## src/rtl/lot_sensor_fsm.sv

```systemverilog
// lot_sensor_fsm: debounces two gate beams and tracks the ordered a/b pattern to emit enter/exit strobes and a fault flag.
// Latency: strobe DEBOUNCE+1 edges after the completing raw change (DEBOUNCE+3 when LOT_SENSOR_SYNC_EN is defined).
// Backpressure: none; enter/exit are single-cycle strobes that cannot be stalled.

module lot_sensor_fsm #(
    parameter int DEBOUNCE = 3
) (
    input  logic clk,
    input  logic reset,
    input  logic a,
    input  logic b,
    output logic enter,
    output logic exit,
    output logic fault
);

    localparam logic [3:0] DB_LAST = 4'(DEBOUNCE - 1);

    typedef enum logic [2:0] {
        IDLE, IN1, IN2, IN3, OUT1, OUT2, OUT3, FAULT
    } state_t;

    state_t     state, state_nxt;
    logic [1:0] raw;
    logic [1:0] filt;
    logic [3:0] cnt [2];
    logic       enter_nxt, exit_nxt;

`ifdef LOT_SENSOR_SYNC_EN
    logic [1:0] sync_a, sync_b;

    always_ff @(posedge clk) begin
        if (reset) begin
            sync_a <= '0;
            sync_b <= '0;
        end else begin
            sync_a <= {sync_a[0], a};
            sync_b <= {sync_b[0], b};
        end
    end

    assign raw = {sync_a[1], sync_b[1]};
`else
    assign raw = {a, b};
`endif

    // filt[1] is the filtered a beam, filt[0] the filtered b beam
    always_ff @(posedge clk) begin
        if (reset) begin
            filt   <= '0;
            cnt[0] <= '0;
            cnt[1] <= '0;
        end else begin
            for (int i = 0; i < 2; i++) begin
                if (raw[i] == filt[i]) begin
                    cnt[i] <= '0;
                end else if (cnt[i] == DB_LAST) begin
                    filt[i] <= raw[i];
                    cnt[i]  <= '0;
                end else begin
                    cnt[i] <= cnt[i] + 4'd1;
                end
            end
        end
    end

    always_comb begin
        state_nxt = state;
        enter_nxt = 1'b0;
        exit_nxt  = 1'b0;
        case (state)
            IDLE: begin
                case (filt)
                    2'b10:   state_nxt = IN1;
                    2'b01:   state_nxt = OUT1;
                    2'b11:   state_nxt = FAULT;
                    default: state_nxt = IDLE;
                endcase
            end
            IN1: begin
                case (filt)
                    2'b11:   state_nxt = IN2;
                    2'b00:   state_nxt = IDLE;
                    2'b01:   state_nxt = FAULT;
                    default: state_nxt = IN1;
                endcase
            end
            IN2: begin
                case (filt)
                    2'b01:   state_nxt = IN3;
                    2'b10:   state_nxt = IN1;
                    2'b00:   state_nxt = FAULT;
                    default: state_nxt = IN2;
                endcase
            end
            IN3: begin
                case (filt)
                    2'b00: begin
                        state_nxt = IDLE;
                        enter_nxt = 1'b1;
                    end
                    2'b11:   state_nxt = IN2;
                    2'b10:   state_nxt = FAULT;
                    default: state_nxt = IN3;
                endcase
            end
            OUT1: begin
                case (filt)
                    2'b11:   state_nxt = OUT2;
                    2'b00:   state_nxt = IDLE;
                    2'b10:   state_nxt = FAULT;
                    default: state_nxt = OUT1;
                endcase
            end
            OUT2: begin
                case (filt)
                    2'b10:   state_nxt = OUT3;
                    2'b01:   state_nxt = OUT1;
                    2'b00:   state_nxt = FAULT;
                    default: state_nxt = OUT2;
                endcase
            end
            OUT3: begin
                case (filt)
                    2'b00: begin
                        state_nxt = IDLE;
                        exit_nxt  = 1'b1;
                    end
                    2'b11:   state_nxt = OUT2;
                    2'b01:   state_nxt = FAULT;
                    default: state_nxt = OUT3;
                endcase
            end
            FAULT: begin
                if (filt == 2'b00) state_nxt = IDLE;
            end
            default: state_nxt = IDLE;
        endcase
    end

    // fault is registered from the next state so it tracks the state register exactly
    always_ff @(posedge clk) begin
        if (reset) begin
            state <= IDLE;
            enter <= 1'b0;
            exit  <= 1'b0;
            fault <= 1'b0;
        end else begin
            state <= state_nxt;
            enter <= enter_nxt;
            exit  <= exit_nxt;
            fault <= (state_nxt == FAULT);
        end
    end

endmodule
```

## config.mk

```make
export PLATFORM = asap7
export DESIGN_NAME = lot_sensor_fsm
export DESIGN_NICKNAME = d
export VERILOG_FILES = /design/src/rtl/lot_sensor_fsm.sv
export SDC_FILE = /design/constraint.sdc
export NUM_CORES = 1
export LEC_CHECK = 0
export BUFFER_PORTS_ARGS = -buffer_cell BUFx2_ASAP7_75t_R
export CAP_MARGIN = 15
export CORE_ASPECT_RATIO = 0.8
export CORE_UTILIZATION = 52
export CORNER = BC
export CTS_CLUSTER_SIZE = 24
export DETAILED_ROUTE_END_ITERATION = 6
export PLACE_DENSITY = 0.69
export SLEW_MARGIN = 20
export SYNTH_ARGS = -nofsm -noshare
export SYNTH_HDL_FRONTEND = slang
export SYNTH_SLANG_ARGS = --single-unit
```

## constraint.sdc

```tcl
# times in ps, capacitances in fF
create_clock -name clk -period 150 [get_ports clk]
set_input_delay 15 -clock clk [delete_from_list [all_inputs] [get_ports clk]]
set_output_delay 15 -clock clk [all_outputs]
set_load 2 [all_outputs]
```

# After elaboration in Yosys (flattened, before gate mapping)

Memory sizes are Yosys's and may differ from the RTL's.
Index checks and enable logic that the tools add are counted.

Shifts and indexed selects: 0
Add/sub/neg operators: 2
Bitwise logic cells: 10
Eq/ne operators: 15
Multiplexer cells: 40
$mul: 0
Divide/modulo/power cells: 0
Reduce and logical (&&, ||, !) cells: 6
Order comparisons: 0

Operators by type and width:

| cell                  | count |
|---|---|
| $pmux W3 S3           | 6 |
| $mux W1               | 25 |
| $mux W4               | 6 |
| $pmux W3 S8           | 1 |
| $eq A3 B3 Y1 const B  | 5 |
| $add A4 B1 Y4 const B | 2 |
| $eq A4 B2 Y1 const B  | 2 |
| $eq A3 B2 Y1 const B  | 2 |
| $or A1 B1 Y1          | 6 |
| $pmux W2 S3           | 1 |
| $eq A2 B2 Y1 const B  | 2 |
| $not A1 Y1            | 4 |
| $reduce_and A2 Y1     | 2 |
| $reduce_or A2 Y1      | 2 |
| $eq A3 B1 Y1 const B  | 1 |
| $logic_not A3 Y1      | 1 |
| $mux W3               | 1 |
| $eq A1 B1 Y1          | 2 |
| $eq A2 B1 Y1 const B  | 1 |
| $logic_not A2 Y1      | 1 |

Memories kept: 1
ROM bits: 0
Register bits after elaboration: 8
Latch bits: 0
Memory bits (writable): 8
Logic and storage cells: 80

Memories:

| name | words | bits a word | rd ports | clocked after Yosys merged registers in | write ports | RTL line | RTL |
|---|---|---|---|---|---|---|---|
| cnt  | 2     | 4           | 2        | 0                                       | 2           | 26       | `logic [3:0] cnt [2];` |

# Depth between registers and ports, before layout

Gate-level depths: netlist of the first run.
An unclocked memory read counts as a cell.

Word-level depth: 8
Mapped depth: 6
Gate-level depth less buffers: 5

# Worst setup path before layout of the first run

Ideal clock, no wire load.

Kind: flip-flop to flip-flop
Start point: reg filt[0]
End point: reg state[2]
Data arrival time: 127.6 ps
Setup slack: 8.0 ps
Data required time: 135.6 ps
Setup time: 14.4 ps
Clock period less this slack: 142.0 ps
Cell stages (with the launch flop): 7
Path buffers: 1
Path through: DFFHQNx1 BUFx6f INVx5 OR3x1 AO21x1 OA211x2 AOI21x1

Cells in the longest elaborated chain, start to end: 3
Elaborated cells between the ends (all ways): 12
Those cells by class: eq/ne (3); mux (8); reduce/logical (1)

RTL lines:

| element                                    | RTL line | RTL |
|---|---|---|
| start, declared                            | 25       | `logic [1:0] filt;` |
| start signal, assigned by index            | 58       | `filt[i] <= raw[i];` |
| $eq A2 B1 Y1, or another cell as far along | n/a      |  |
| $pmux W3 S3, or another cell as far along  | 124      | `case (filt)` |
| $pmux W3 S8 *                              | 71       | `case (state)` |
| end signal, assigned                       | 149      | `state <= state_nxt;` |
| end, declared                              | 23       | `state_t state, state_nxt;` |

Every way passes the cells marked *; elsewhere a longest branch is shown, timed or not.
A chain may end at the register's enable or synchronous reset.

# Worst setup path in the final report of the first run

Start point: reg filt[0]
End point: reg state[1]

Cells in the longest elaborated chain, start to end: 3
Elaborated cells between the ends (all ways): 13
Those cells by class: eq/ne (3); mux (9); reduce/logical (1)

RTL lines:

| element                                    | RTL line |
|---|---|
| $eq A2 B1 Y1, or another cell as far along | n/a |
| $pmux W3 S3, or another cell as far along  | 124 |
| $pmux W3 S8 *                              | 71 |

Marked as above.

==> impl_metrics.tcl, run 1 <==
set metrics [dict create \
    pwr_density_cell_nw_per_um2 22270 \
    yosysTopAreaCell "DFFHQNx1" \
    drt_wl_total_um 192 \
    wl_m2_um 78 \
    viasPerCell 5.755 \
    fillers 128 \
    h-tree-depth 1 \
    fmax_mhz 6804 \
    rr_endpoint "state[1]$_SDFF_PP0_" \
    async_flop_share_pct 0 \
    netSwitchingPower_uw 93.29 \
    path_clk_slew_ps 22 \
    path_class "register to register" \
    drive_gt1_share_pct 42.02 \
    hold_class "input pin to register" \
    gp_congestion 0.4669 \
    die_w_um 7.581 \
    status "finished, final reports clean" \
    area_delta_synth_final_pct 19.79 \
    cts_buffer_depth 2 \
    gr-usage-all-layers_pct 5.204 \
    rows 16 \
    endpoint_kind "register" \
    grt_max_degree 11 \
    start_util_pct 54.47 \
    r2r_cells 5 \
    wl_m4_um 18 \
    clk_latency_ps 33 \
    num_vias 869 \
    ant_nets 0 \
    p_comb_share_pct 21.1 \
    p_sw_share_pct 26.98 \
    leakage_uw 0.01085 \
    ioPinCount 7 \
    grt_pass1_wl_um 330 \
    synth_most_common_cell "INVx1" \
    synth_ff_type "DFFHQNx1" \
    multiInputGateArea_sq_um 6.663 \
    remaining_drc_errors 0 \
    coreArea_sq_um 23.79 \
    synth.cells.most_frequent "18 x INVx1, 16 x DFFHQNx1, 9 x OR3x1, 5 x AND2x2, 5 x XNOR2x2" \
    cts_tree "built" \
    syn-mean-instance-area_sq_um 0.1323 \
    synth_cells 98 \
    r2r-start "filt[0]$_SDFFE_PP0P_" \
    p_seq_share_pct 50.7 \
    required_ps 174 \
    ff2ff_setup_slack_ps 3 \
    slew_violations 0 \
    crit_path_start "filt[0]$_SDFFE_PP0P_" \
    grt_pass1_vias 805 \
    cts_buffers 3 \
    critPathLaunchType "register" \
    cp-endpoint "state[1]$_SDFF_PP0_" \
    hp-start "reset" \
    clkSinkCount 16 \
    internal_power_uw 252.5 \
    firstDrtPassIters 4 \
    die_h_um 6.465 \
    skew_ps 2.520 \
    synth_nets 102 \
    synth_top_area_share_pct 36.00 \
    ff_latch_area_sq_um 4.680 \
    p_clk_share_pct 28.1 \
    dp_slack_ps 0.5980 \
    max-cap-violations 0 \
    peakVddDrop_mv 11.70 \
    period_needed_ps 147.0 \
    hpwl_um 147.7 \
    report.final.hold_viol_count 0 \
    worst_pin_slew_ps 34.22 \
    cts-root-buf "BUFx2" \
    arrival_ps 171 \
    finalSetupViolCount 0 \
    setup_slack_ps 3.018 \
    fin_util_pct 65.26 \
    drt_iter0_drc 45 \
    slew_headroom_pct 89.31 \
    crit_path_max_fanout 4 \
    wl_m3_um 91 \
    period_share_pct 97.99 \
    nets 124 \
    syn_area_sq_um 12.96 \
    io_buffer_count 6 \
    yosysWarnings 1 \
    die-area_sq_um 49.01 \
    ys_types 26 \
    synth_area_leaders "DFFHQNx1 36%, XNOR2x2 6.2%, INVx1 6.1%, OR3x1 6.1%, XOR2x2 4.9%" \
    synth_seq_cells 16 \
    diodes 0 \
    rsz0062_at_grt "true" \
    wl_per_cell_um 1.272 \
    ys_seq_area_share_pct 36.00 \
    globalRouteOverflowTotal 0 \
]
-- power groups by stage --
stage / logic (uW) / clock network (uW) / registers [uW]
2_1_floorplan: 56.2 / 0 / 182
3_3_place_gp: 70.7 / 0 / 182
3_5_place_dp: 71.0 / 0 / 182
4_1_cts: 71.8 / 98.8 / 175
5_1_grt: 75.6 / 104 / 176
6_report: 73.1 / 97.3 / 175
-- metal layers --
metal	track usage, %	part of all wire, %
M7	0	0
M6	0	0
M5	1.309	1.6
M4	2.496	9.4
M3	9.701	47
M2	11.95	41
-- how the worst min path moves through the flow --
stage	endpoint	slack, ps	depth (start not counted)
floorplan	state[1]$_SDFF_PP0_	30	2
global placement	state[2]$_SDFF_PP0_	33	2
detailed placement	state[2]$_SDFF_PP0_	33	2
CTS	state[2]$_SDFF_PP0_	7	3
global route	state[2]$_SDFF_PP0_	9	3
finish	state[1]$_SDFF_PP0_	9	3
-- flip-flops by register name, summed over array words and instances, names as in the netlist --
| signal | flops |
|---|---|
| exit | 1 |
| enter | 1 |
| filt | 2 |
| cnt | 8 |
| fault | 1 |
| state | 3 |
-- cell type report --
cell class | count | area share, %
clock buffer | 4 | 2.160
multi-input combinational | 57 | 42.91
timing repair buffer | 23 | 13.05
sequential | 16 | 30.14
inverter | 19 | 5.728
tap | 32 | 6.009
-- cells in the final DEF, fill, tap and decap left out, drive strengths merged --
| cell | netlist | final |
|---|---|---|
| AOI22 | 1 | 1 |
| BUF | 6 | 27 |
| AND3 | 3 | 3 |
| XOR2 | 4 | 4 |
| INV | 19 | 19 |
| XNOR2 | 5 | 5 |
| AOI211 | 1 | 1 |
| NAND2 | 5 | 5 |
| OA21 | 1 | 1 |
| OA211 | 4 | 4 |
| AND4 | 2 | 2 |
| AO21 | 3 | 3 |
| OAI21 | 3 | 3 |
| DFFHQN | 16 | 16 |
| NOR3 | 2 | 2 |
| AO221 | 3 | 3 |
| AO22 | 1 | 1 |
| OA222 | 1 | 1 |
| OR3 | 9 | 9 |
| OR5 | 2 | 2 |
| AOI21 | 2 | 2 |
| AND2 | 5 | 5 |
-- kinds of logic (layout without fill, tap and decap cells) --
kind of cell | count (synthesis) | count (layout) | share of synthesized area [%]
AOI/OAI and AO/OA | 20 | 20 | 19.12
xor gates and xnor gates | 9 | 9 | 11.14
buffers and inverters | 25 | 46 | 12.60
DFF | 16 | 16 | 36.00
and+or+nand+nor | 28 | 28 | 21.15
-- per-stage QoR --
| stage | hold WS, ps | cells | area, sq um | TNS, ps | total power (uW) |
|---|---|---|---|---|---|
| 2_1_floorplan | 30.02 | 98 | 12.96 | 0 | 238.2 |
| 6_report | 8.539 | 151 | 15.53 | 0 | 345.9 |
| 3_3_place_gp | 32.93 | 145 | 15.02 | 0 | 252.3 |
| 3_5_place_dp | 33.39 | 145 | 15.02 | 0 | 252.9 |
| 5_1_grt | 8.778 | 151 | 15.53 | -1.844 | 355.0 |
| 4_1_cts | 6.736 | 150 | 15.43 | 0 | 345.9 |
-- critical path, cell delays in order (launching register included) --
cell      delay [ps]
DFFHQNx1          46
BUFx3             20
BUFx6f            14
XNOR2x2           24
AO221x1           23
AOI21x1           10
-- timing repair --
item                                   in CTS  in global routing
setup endpoints to repair                   0                  3
resized for setup                           0                  1
endpoints found under the hold margin       2                  0
hold buffers                                1                  0
setup buffers                               0                  1
(Power assumes the default switching activity.)
==> inputs of run 2 (changes only) <==
--- a/config.mk
+++ b/config.mk
@@ -5,9 +5,11 @@
 export SDC_FILE = /design/constraint.sdc
 export NUM_CORES = 1
 export LEC_CHECK = 0
+export ABC_AREA = 1
 export BUFFER_PORTS_ARGS = -buffer_cell BUFx2_ASAP7_75t_R
 export CAP_MARGIN = 15
 export CORE_ASPECT_RATIO = 0.8
+export CORE_MARGIN = 3
 export CORE_UTILIZATION = 52
 export CORNER = BC
 export CTS_CLUSTER_SIZE = 24
==> run 2 against run 1 <==
Effect of this change: via count fell by 6.0%; cell count fell by 0.66%; clock skew rose by 0.33 ps; maximum frequency rose by 3.9%; combinational power fell by 21%; die area rose to 2.5 times the previous value; wire length fell by 1.6%; design area rose by 0.66%; total power fell by 5.5%; clock-buffer cell count did not move; register-to-register slack improved by 5 ps; synthesized cell count rose by 7.1%; critical endpoint is now fault$_SDFF_PP0_; highest routed layer unchanged.
==> impl_metrics.tcl, run 2 <==
set metrics [dict create \
    status "finished, final reports clean" \
    path_clk_slew_ps 22 \
    wl_m4_um 20 \
    clk_latency_ps 33 \
    p_total_uw 326.9 \
    leakage_uw 0.01023 \
    pwr_density_cell_nw_per_um2 20920 \
    worst_path_most_repeated_cell "NAND2x1" \
    drt_wl_total_um 189 \
    report.final.hold_viol_count 0 \
    wl_per_cell_um 1.260 \
    clkSinkCount 16 \
    die-area_sq_um 124.3 \
    critPathLaunchType "register" \
    coreArea_sq_um 24.49 \
    synth_seq_cells 16 \
    synth_top_area_share_pct 34.08 \
    cts_buffers 3 \
    setup_tns_ps 0 \
    remaining_drc_errors 0 \
    timing.critical_path.max_delay_family "simple AND/OR/NAND/NOR gates" \
    yosysWarnings 1 \
    path_class "register to register" \
    largest_reg_flops 8 \
    syn_area_sq_um 13.69 \
    gr-usage-all-layers_pct 2.055 \
    p_seq_share_pct 52.6 \
    critPathBufInv 1 \
    wl_m2_um 84 \
    gp_congestion 0.4654 \
    synth_nets 109 \
    netSwitchingPower_uw 91.09 \
    slew_headroom_pct 88.08 \
    ys_seq_area_share_pct 34.08 \
    ioPinCount 7 \
    cts_hold_buffers 3 \
    ant_nets 0 \
    top_register "cnt" \
    endpoint_kind "register" \
    worst_pin_slew_ps 38.14 \
    p_sw_share_pct 27.86 \
    area_delta_synth_final_pct 14.16 \
    io_buffer_count 6 \
    synth_ff_type "DFFHQNx1" \
    firstDrtPassIters 2 \
    cpMaxStageDelayCell "DFFHQNx1" \
    rows 16 \
    cts_buffer_depth 2 \
    peakVddDrop_mv 8.092 \
    grt_pass1_vias 775 \
    synth.cells.most_frequent "16 x DFFHQNx1, 16 x INVx1, 12 x NOR2x1, 10 x NAND2x1, 8 x AOI21x1" \
    yosysTopAreaCell "DFFHQNx1" \
    max-cap-violations 0 \
    p_clk_share_pct 29.8 \
    hpwl_um 152.3 \
    skew_ps 2.847 \
    start_util_pct 55.90 \
    layout_common_cells "16 x INVx1, 16 x DFFHQNx1, 12 x NOR2x1, 12 x BUFx2, 10 x NAND2x1" \
    ff_latch_area_sq_um 4.666 \
    grt_max_degree 11 \
    async_flop_share_pct 0 \
    diodes 0 \
    period_needed_ps 141.5 \
    slowest_delay_ps 46 \
    fillers 123 \
    die_h_um 10.59 \
    rsz0062_at_grt "false" \
    synth_cells 105 \
    arrival_ps 165 \
    drt_iter0_drc 10 \
    grt_pass1_wl_um 332 \
    cts_setup_buffers 0 \
    fin_cells 150 \
    globalRouteOverflowTotal 0 \
    hold_class "input pin to register" \
    p_comb_share_pct 17.6 \
    ys_types 26 \
    reg_top3 "cnt (8), state (3), filt (2)" \
    syn-mean-instance-area_sq_um 0.1304 \
    die_w_um 11.74 \
    wl_m3_um 78 \
    path_cells "BUFx3, NAND2x1, NOR2x1, NAND2x1, NAND2x1, NOR2x1, AOI211x1" \
    required_ps 174 \
    nets 123 \
    holdWs_ps 4.264 \
    post_cts.resized_instances 0 \
    internal_power_uw 235.8 \
    drive_gt1_share_pct 30.51 \
    finalSetupViolCount 0 \
    slew_violations 0 \
    viasPerCell 5.447 \
    fmax_mhz 7066 \
    crit_path_max_fanout 8 \
    multiInputGateArea_sq_um 7.465 \
    period_share_pct 94.35 \
    h-tree-depth 1 \
    synth_area_leaders "DFFHQNx1 34%, NOR2x1 7.7%, AOI21x1 6.8%, NAND2x1 6.4%, OAI21x1 6.0%" \
    cts_tree "built" \
    num_vias 817 \
    cts-root-buf "BUFx2" \
    placed_cells 143 \
]
## run 2: kinds of logic (layout without fill, tap and decap cells)
group | count (synthesis) | after routing | synth area share [%]
simple gates | 38 | 38 | 28.43
flops | 16 | 16 | 34.08
compound gates | 19 | 19 | 16.61
xor+xnor | 8 | 8 | 9.478
buf+inv | 24 | 37 | 11.40
## run 2: power by group through the flow
stage | Clock, uW | Combinational (uW) | Sequential [uW]
floorplan | 0 | 51.3 | 178
global placement | 0 | 55.7 | 178
detailed placement | 0 | 55.8 | 178
CTS | 98.7 | 57.5 | 172
global route | 103 | 59.8 | 172
finish | 97.5 | 57.5 | 172
## run 2: layout make-up
type                            instances  share of cell area, %
Sequential cell                        16                  29.85
Multi-Input combinational cell         65                  47.76
Clock buffer                            4                  2.146
Tap cell                               32                  5.970
Inverter                               19                  5.784
Timing Repair Buffer                   14                  8.489
## run 2: final timing paths
check | endpoint | start | slack [ps] | depth (start not counted)
min reg2reg | cnt[0][0]$_SDFF_PN0_ | cnt[0][0]$_SDFF_PN0_ | 52 | 2
min | state[0]$_SDFF_PP0_ | reset | 4 | 3
max reg2reg | fault$_SDFF_PP0_ | state[2]$_SDFF_PP0_ | 8 | 7
max | fault$_SDFF_PP0_ | state[2]$_SDFF_PP0_ | 8 | 7
## run 2: stage by stage
| step | util (%) | setup WS [ps] | instance area, sq um |
|---|---|---|---|
| after CTS | 63.81 | 8.542 | 15.63 |
| after global placement | 61.55 | 9.284 | 15.08 |
| final | 63.81 | 8.469 | 15.63 |
| after global routing | 63.81 | 3.010 | 15.63 |
| after detailed placement | 61.55 | 9.659 | 15.08 |
| after floorplan | - | 10.13 | 13.69 |
## run 2: layer usage
metal / share of wire, % / track usage (%)
M7: 0 / 0
M6: 0 / 0
M5: 2.6 / 0.6510
M4: 11 / 1.571
M3: 41 / 3.257
M2: 44 / 4.656
## run 2: tightest hold or removal path: stages
cell     delay [ps]
BUFx2            10
BUFx2            18
AOI21x1           7
==> inputs of run 3 (changes only) <==
--- a/config.mk
+++ b/config.mk
@@ -5,13 +5,13 @@
 export SDC_FILE = /design/constraint.sdc
 export NUM_CORES = 1
 export LEC_CHECK = 0
-export ABC_AREA = 1
 export BUFFER_PORTS_ARGS = -buffer_cell BUFx2_ASAP7_75t_R
 export CAP_MARGIN = 15
 export CORE_ASPECT_RATIO = 0.8
 export CORE_MARGIN = 3
 export CORE_UTILIZATION = 52
 export CORNER = BC
+export CTS_BUF_LIST = BUFx16f_ASAP7_75t_R
 export CTS_CLUSTER_SIZE = 24
 export DETAILED_ROUTE_END_ITERATION = 6
 export PLACE_DENSITY = 0.69
==> run 3 against run 2 <==
Effect of this change: clock power rose to 2.6 times the previous value; cell count fell by 5.3%; setup slack worse by 2.0 ps; critical endpoint is now state[2]$_SDFF_PP0_; largest power group is now clock; highest routed layer unchanged.
==> impl_metrics.tcl, run 3 (synthesis results as in run 1) <==
set metrics [dict create \
    report.final.hold_viol_count 0 \
    top_register "cnt" \
    worst_pin_slew_ps 36.39 \
    layout_common_cells "18 x INVx1, 16 x DFFHQNx1, 9 x OR3x1" \
    reg_top3 "cnt (8), state (3), filt (2)" \
    required_ps 166 \
    nets 117 \
    coreArea_sq_um 22.31 \
    ioPinCount 7 \
    setup_slack_ps 6.433 \
    holdWs_ps 4.027 \
    area_delta_synth_final_pct 20.36 \
    remaining_drc_errors 0 \
    status "finished, final reports clean" \
    hpwl_um 159.6 \
    period_share_pct 95.71 \
    max-cap-violations 0 \
    pwr_density_cell_nw_per_um2 32050 \
    cts_buffer_depth 2 \
    period_needed_ps 143.6 \
    grt_pass1_wl_um 349 \
    firstDrtPassIters 4 \
    hold_class "input pin to register" \
    endpoint_kind "register" \
    num_vias 855 \
    gr-usage-all-layers_pct 2.192 \
    finalSetupViolCount 0 \
    arrival_ps 160 \
    post_cts.resized_instances 0 \
    fin_cells 142 \
    fin_util_pct 69.93 \
    setup_tns_ps 0 \
    slew_headroom_pct 88.63 \
    viasPerCell 6.021 \
    slew_violations 0 \
    h-tree-depth 1 \
    wl_per_cell_um 1.472 \
    io_buffer_count 6 \
    diodes 0 \
    critPathLaunchType "register" \
    fmax_mhz 6965 \
    dp_slack_ps 5.722 \
    cts_setup_buffers 0 \
    start_util_pct 58.11 \
    die-area_sq_um 121.2 \
    gp_congestion 0.5023 \
    cts_hold_buffers 0 \
    drt_wl_total_um 209 \
    slowest_delay_ps 42 \
    grt_pass1_vias 773 \
    die_w_um 11.58 \
    cts-root-buf "BUFx16f" \
    die_h_um 10.47 \
    peakVddDrop_mv 22.87 \
    grt_max_degree 12 \
    cts_buffers 3 \
    placed_cells 138 \
    globalRouteOverflowTotal 0 \
    rows 15 \
    path_class "register to register" \
    skew_ps 1.276 \
    cts_tree "built" \
    crit_path_max_fanout 7 \
    path_clk_slew_ps 7 \
    drive_gt1_share_pct 37.50 \
    drt_iter0_drc 41 \
    rsz0062_at_grt "false" \
    ant_nets 0 \
    largest_reg_flops 8 \
    cpMaxStageDelayCell "DFFHQNx1" \
    layout_commonest_cell "INVx1" \
    path_cells "BUFx6f, OR3x1, AO21x1, OA211x2, AOI21x1" \
    clk_latency_ps 28 \
    clkSinkCount 16 \
    leakage_uw 0.01087 \
]
## run 3: cell types whose count changed in the layout (fill, tap and decap cells not counted), sizes merged, moves of 3 or more
cell	delta
NAND2	-6
OA211	+4
AOI21	-6
NOR2	-13
AO221	+3
AO21	+3
OAI21	-4
OR3	+7
AND2	+4
## run 3: final timing paths
check	from	end	slack (ps)	cells past startpoint
max	state[0]$_SDFF_PP0_	state[2]$_SDFF_PP0_	6	5
min	reset	state[1]$_SDFF_PP0_	4	2
max reg2reg	state[0]$_SDFF_PP0_	state[2]$_SDFF_PP0_	6	5
min reg2reg	cnt[1][2]$_SDFF_PN0_	cnt[1][2]$_SDFF_PN0_	48	2
## run 3: layout make-up
type / instances / area [sq um]
clock buffer: 3 / 0.9623
clock inverter: 1 / 0.05832
fill: 118 / 6.707
inverter: 19 / 0.8894
multi-input combinational: 57 / 6.663
sequential: 16 / 4.666
tap: 30 / 0.8748
timing repair buffer: 16 / 1.487
## run 3: metrics by stage
step	area, sq um	total power, uW
floorplan	12.96	238.2
global placement	14.58	248.7
detailed placement	14.58	249.0
CTS	15.60	502.3
global route	15.60	510.8
finish	15.60	500.0
## run 3: critical path, delay by kind of cell (launching register included)
family | cells | cell delay [ps]
buf+inv | 1 | 19
flops | 1 | 42
simple gates | 1 | 20
compound gates | 3 | 50
## run 3: layer usage
metal	wire (um)	vias up	global-route usage (%)
M5	5	0	0.6947
M3	95	39	3.717
M2	89	456	4.908
M6	0	0	0
M4	19	4	1.428
M7	0	-	0
M1	-	356	-
## run 3: report_power, final
part / internal (uW) / switching [uW] / total [uW]
Combinational: 35.6 / 31.9 / 67.4
Clock: 184 / 69.4 / 254
Sequential: 172 / 6.44 / 179
Total: 392 / 108 / 500
